<file path="config.mk">
export PLATFORM = asap7
export DESIGN_NAME = fcel_cfg_loader
export DESIGN_NICKNAME = d
export VERILOG_FILES = /design/src/rtl/fcel_cfg_loader.sv
export SDC_FILE = /design/constraint.sdc
export NUM_CORES = 1
export LEC_CHECK = 0
export BUFFER_PORTS_ARGS = -buffer_cell BUFx2_ASAP7_75t_R
export CAP_MARGIN = 20
export CORE_ASPECT_RATIO = 0.8
export CORE_MARGIN = 1.2
export CORE_UTILIZATION = 60
export CORNER = BC
export CTS_CLUSTER_SIZE = 16
export DETAILED_ROUTE_END_ITERATION = 7
export GPL_ROUTABILITY_DRIVEN = 0
export PLACE_DENSITY = 0.82
export SYNTH_ARGS = -nofsm -noshare
export SYNTH_HDL_FRONTEND = slang
export SYNTH_SLANG_ARGS = --single-unit
</file>
<file path="constraint.sdc">
# times in ps, capacitances in fF
create_clock -name clk -period 720 [get_ports clk]
set_input_delay 144 -clock clk [delete_from_list [all_inputs] [get_ports clk]]
set_output_delay 144 -clock clk [all_outputs]
set_load 1 [all_outputs]
</file>
<file path="src/rtl/fcel_cfg_loader.sv">
// Serial configuration loader for the fcel cell: hunts for a sync word,
// shifts in a CRC-8 protected frame and commits it to ctrs atomically.
module fcel_cfg_loader #(
  parameter int          CFG_W = 124,
  parameter logic [7:0]  SYNC  = 8'hA5
) (
  input  logic             clk,
  input  logic             rst,
  input  logic             cfg_valid,
  input  logic             cfg_bit,
  output logic             cfg_ready,
  output logic [CFG_W-1:0] ctrs,
  output logic             ctrs_valid,
  output logic             cfg_busy,
  output logic             cfg_done,
  output logic             cfg_err
);

  localparam int CW = $clog2(CFG_W);

  typedef enum logic [1:0] {
    HUNT,
    LOAD,
    CRC,
    VERIFY
  } state_t;

  state_t           state;
  state_t           state_nxt;
  logic [7:0]       sync_sr;
  logic [7:0]       crc;
  logic [7:0]       rx_crc;
  logic [7:0]       crc_nxt;
  logic [CW-1:0]    cnt;
  logic [CFG_W-1:0] shadow;
  logic             acc;
  logic             sync_hit;
  logic             last_data;
  logic             last_crc;
  logic             fb;

  assign acc       = cfg_valid & cfg_ready;
  assign sync_hit  = ({sync_sr[6:0], cfg_bit} == SYNC);
  assign last_data = (cnt == CW'(CFG_W - 1));
  assign last_crc  = (cnt == CW'(7));
  assign fb        = crc[7] ^ cfg_bit;
  assign crc_nxt   = {crc[6:0], 1'b0} ^ (fb ? 8'h07 : 8'h00);

  always_ff @(posedge clk or posedge rst) begin
    if (rst) state <= HUNT;
    else     state <= state_nxt;
  end

  always_comb begin
    state_nxt = state;
    unique case (state)
      HUNT:   if (acc && sync_hit)  state_nxt = LOAD;
      LOAD:   if (acc && last_data) state_nxt = CRC;
      CRC:    if (acc && last_crc)  state_nxt = VERIFY;
      VERIFY: state_nxt = HUNT;
    endcase
  end

  always_comb begin
    cfg_ready = (state != VERIFY);
    cfg_busy  = (state != HUNT);
  end

  // Shadow and CRC only reach ctrs through the VERIFY commit.
  always_ff @(posedge clk or posedge rst) begin
    if (rst) begin
      sync_sr    <= '0;
      crc        <= '0;
      rx_crc     <= '0;
      cnt        <= '0;
      shadow     <= '0;
      ctrs       <= '0;
      ctrs_valid <= 1'b0;
      cfg_done   <= 1'b0;
      cfg_err    <= 1'b0;
    end else begin
      cfg_done <= 1'b0;
      cfg_err  <= 1'b0;
      unique case (state)
        HUNT: begin
          if (acc) begin
            sync_sr <= {sync_sr[6:0], cfg_bit};
            if (sync_hit) begin
              cnt <= '0;
              crc <= '0;
            end
          end
        end
        LOAD: begin
          if (acc) begin
            shadow <= {shadow[CFG_W-2:0], cfg_bit};
            crc    <= crc_nxt;
            cnt    <= last_data ? '0 : cnt + 1'b1;
          end
        end
        CRC: begin
          if (acc) begin
            rx_crc <= {rx_crc[6:0], cfg_bit};
            cnt    <= cnt + 1'b1;
          end
        end
        VERIFY: begin
          sync_sr <= '0;
          if (rx_crc == crc) begin
            ctrs       <= shadow;
            ctrs_valid <= 1'b1;
            cfg_done   <= 1'b1;
          end else begin
            cfg_err <= 1'b1;
          end
        end
      endcase
    end
  end

endmodule

</file>
==> key figures <==
CTS
  – Clock Tree Buf Depth: 3
  – Clk sink count: roughly 280
  – CTS root buf: BUFx4
  – Post-cts resize count: 0
  – Post-CTS setup buffer count: 0
  – H-tree lvl count: 1
  – Hold Buf Count CTS: 0
  – TritonCTS buffer count: 31
  – Clk slew on worst S/H paths: 12 ps
  – CTS tree: done
  – Worst-Skew Late Latency: 76 ps

Layout
  – Share of layout cells above drive strength 1: 0.3122
  – Most frequent cells in the layout: DFFASRHQNx1 (283), TIEHIx1 (283), INVx1 (146), BUFx2 (146), AOI21x1 (131)
  – Sequential cell area: 107.3 um2
  – Multi-input gate area: slightly above 60 um2
  – Non-Filler Instances: around 1600
  – Area Growth Syn to Fin: 15.12%
  – Antenna diodes: 0
  – Filler cells: ~1500
  – Final nets: 1501

Run status
  – Status: completed

Timing
  – Fin Setup TNS: 0 ps
  – Worst Tran Pin Value: 319.3 ps
  – Hold Violations, Final: 0
  – Final worst path period share: 0.5346
  – Fin crit period: 384.9 ps
  – RSZ-0062 raised after global routing: false
  – Slew Limit Fails: 0
  – Post-route setup slack: approximately 340 ps
  – Final setup vio count: 0
  – Rel. slew slack: 0.002108
  – Final Skew: 5.875 ps
  – Max frequency: 2598 MHz
  – Hold WS: around 42 ps

Global routing
  – First-pass GRT wire length: around 4900 um
  – Vias in the first global route: slightly below 10000
  – Pin count of the biggest net entering global routing: between 100 and 150
  – Total track usage: 0.09025
  – Grt ovf: 0

Setup path
  – Worst Reg2Reg Path Length in Cells: 5
  – RR Endpoint: ctrs[8]$_DFFE_PP0P_
  – Setup crit start: state[1]$_DFFE_PP0P_
  – Critical path's largest stage delay: around 86 ps
  – WP data required: ~800 ps
  – Worst setup EP type: register
  – CP Max Fanout: 124
  – R2r startpoint: state[1]$_DFFE_PP0P_
  – Crit Path Class: register to register
  – Data arrival, critical path: between 400 and 500 ps
  – Flop-to-flop setup slack: about 340 ps
  – Worst Setup Start Kind: register
  – Crit-path cells: NOR2x1, AND3x4, BUFx3, NAND2x1, OA21x2
  – Slowest cell on the critical path: DFFASRHQNx1

Place
  – Placed Cells: approximately 1600
  – # port buffers: roughly 130
  – Placed wire-length estimate: between 1500 and 2000 um
  – Setup WS pre-CTS: around 320 ps

Yosys
  – Syn Inst Count: between 1000 and 1500
  – Cell Area, Synth: 181.9 um2
  – Sequential share of the synthesized area: 0.5897
  – Yosys warns: 1
  – Yosys top cell by area: DFFASRHQNx1
  – Synth Register Bits: approximately 280
  – Netlist cell types: 28
  – Syn_area_per_cell: approximately 0.16 um2
  – Synth top area share: 0.5897
  – Synth top area cells: DFFASRHQNx1 (59%), AOI21x1 (8.4%), OA21x2 (7.3%), NAND2x1 (6.2%), AND2x2 (6.1%)

Min path
  – WHS Endpoint: shadow[123]$_DFFE_PP0P_
  – Hold WC Path Type: register to register
  – Min-delay src: shadow[123]$_DFFE_PP0P_
  – WHS Path Cells: 1

Routing
  – Routed WL: slightly below 3000 um
  – Routed len/inst: 1.778 um
  – Final ANT Viol Nets: 0
  – DRT Pass-1 Iters: 4
  – Via density: 6.576
  – Residual DRC: 0
  – Via count: between 10000 and 15000
  – Drt first-iter violations: about 280

Flow run
  – Maxcap violations: 0

Floorplan
  – Width of the die: roughly 22 um
  – Core box area: about 300 um2
  – Core Rows: 57
  – Starting Density: 0.6098
  – Die area: about 400 um2
  – IO Count: 133
  – Chip height: around 18 um

Pwr
  – Cell Pwr Density: ~6800 nW/um2
  – Worst vdd ir: around 3.2 mV
  – Leak: approximately 110 nW
[critical path: cells and delay by family, from the launching register on]
family	cells	cell delay, ps
compound gates	1	20
buf+inv	1	70
flops	1	86
simple gates	3	124
[logic make-up (layout without fill, tap and decap cells)]
family	after synthesis	count (layout)	synth area share
compound gates	297	297	0.1811
buf+inv	211	340	0.07341
flops	283	283	0.5897
simple gates	301	301	0.1459
other cells	1	283	0.0002404
xor+xnor	11	11	0.009697
[synthesized netlist by cell type]
master       count
OA211x2          3
AND4x1           7
DFFASRHQNx1    283
OA21x2         130
TIEHIx1          1
XOR2x2           2
AO21x1          10
NAND2x1        129
BUFx3           18
INVx2            1
NOR2x1           4
AO221x1          5
INVx1          147
OR4x1            2
AO21x2           1
OR3x1            5
OR2x2            4
AND3x1          22
BUFx12f          9
AOI21x1        131
BUFx2           31
XNOR2x2          9
OAI22x1          8
AO22x1           9
NOR3x1           1
BUFx4f           2
AND2x2         127
BUFx6f           3
[worst max-delay path by stage]
stage               slack (ps)                      to  cells past startpoint
floorplan                   36      cfg_done$_DFF_PP0_                      1
global placement           326  shadow[10]$_DFFE_PP0P_                      5
detailed placement         321  shadow[30]$_DFFE_PP0P_                      5
CTS                        346               cfg_ready                      3
global route               333     ctrs[8]$_DFFE_PP0P_                      5
finish                     335     ctrs[8]$_DFFE_PP0P_                      5
[flip-flops by register name, summed over array words and instances (netlist names)]
register	flops
ctrs_valid	1
cfg_done	1
sync_sr	7
rx_crc	8
state	2
ctrs	124
cnt	7
cfg_err	1
shadow	124
crc	8
[power breakdown]
group | total [W] | internal [W] | switching [W] | leakage [nW]
Combinational | 0.000371 | 0.000158 | 0.000212 | 74.5
Clock | 0.000441 | 0.000246 | 0.000195 | 5.99
Sequential | 0.000613 | 0.000554 | 0.0000592 | 32.4
[per-stage QoR]
stage / total power (W) / instance area (um2) / utilization
floorplan: 0.0009348 / 194.3 / -
global placement: 0.0009779 / 201.2 / 0.6745
detailed placement: 0.0009843 / 201.6 / 0.6756
CTS: 0.001419 / 208.8 / 0.6998
global route: 0.001471 / 209.4 / 0.7020
finish: 0.001425 / 209.4 / 0.7020
[routing by layer]
layer	routed length (um)	share of wire	GRT usage
M5	107	0.037	0.02117
M3	1449	0.50	0.1836
M2	1091	0.38	0.2192
M6	0	0	0
M7	0	0	0
M4	247	0.085	0.02160
[layout make-up]
type	count	area share
Clock buffer	50	0.03418
Clock inverter	1	0.0003481
Inverter	148	0.03112
Multi-Input combinational cell	609	0.2933
Sequential cell	283	0.5122
Tap cell	114	0.01587
Tie cell	283	0.05910
Timing Repair Buffer	141	0.05388
Note: power is estimated with default switching activity, not from simulation.
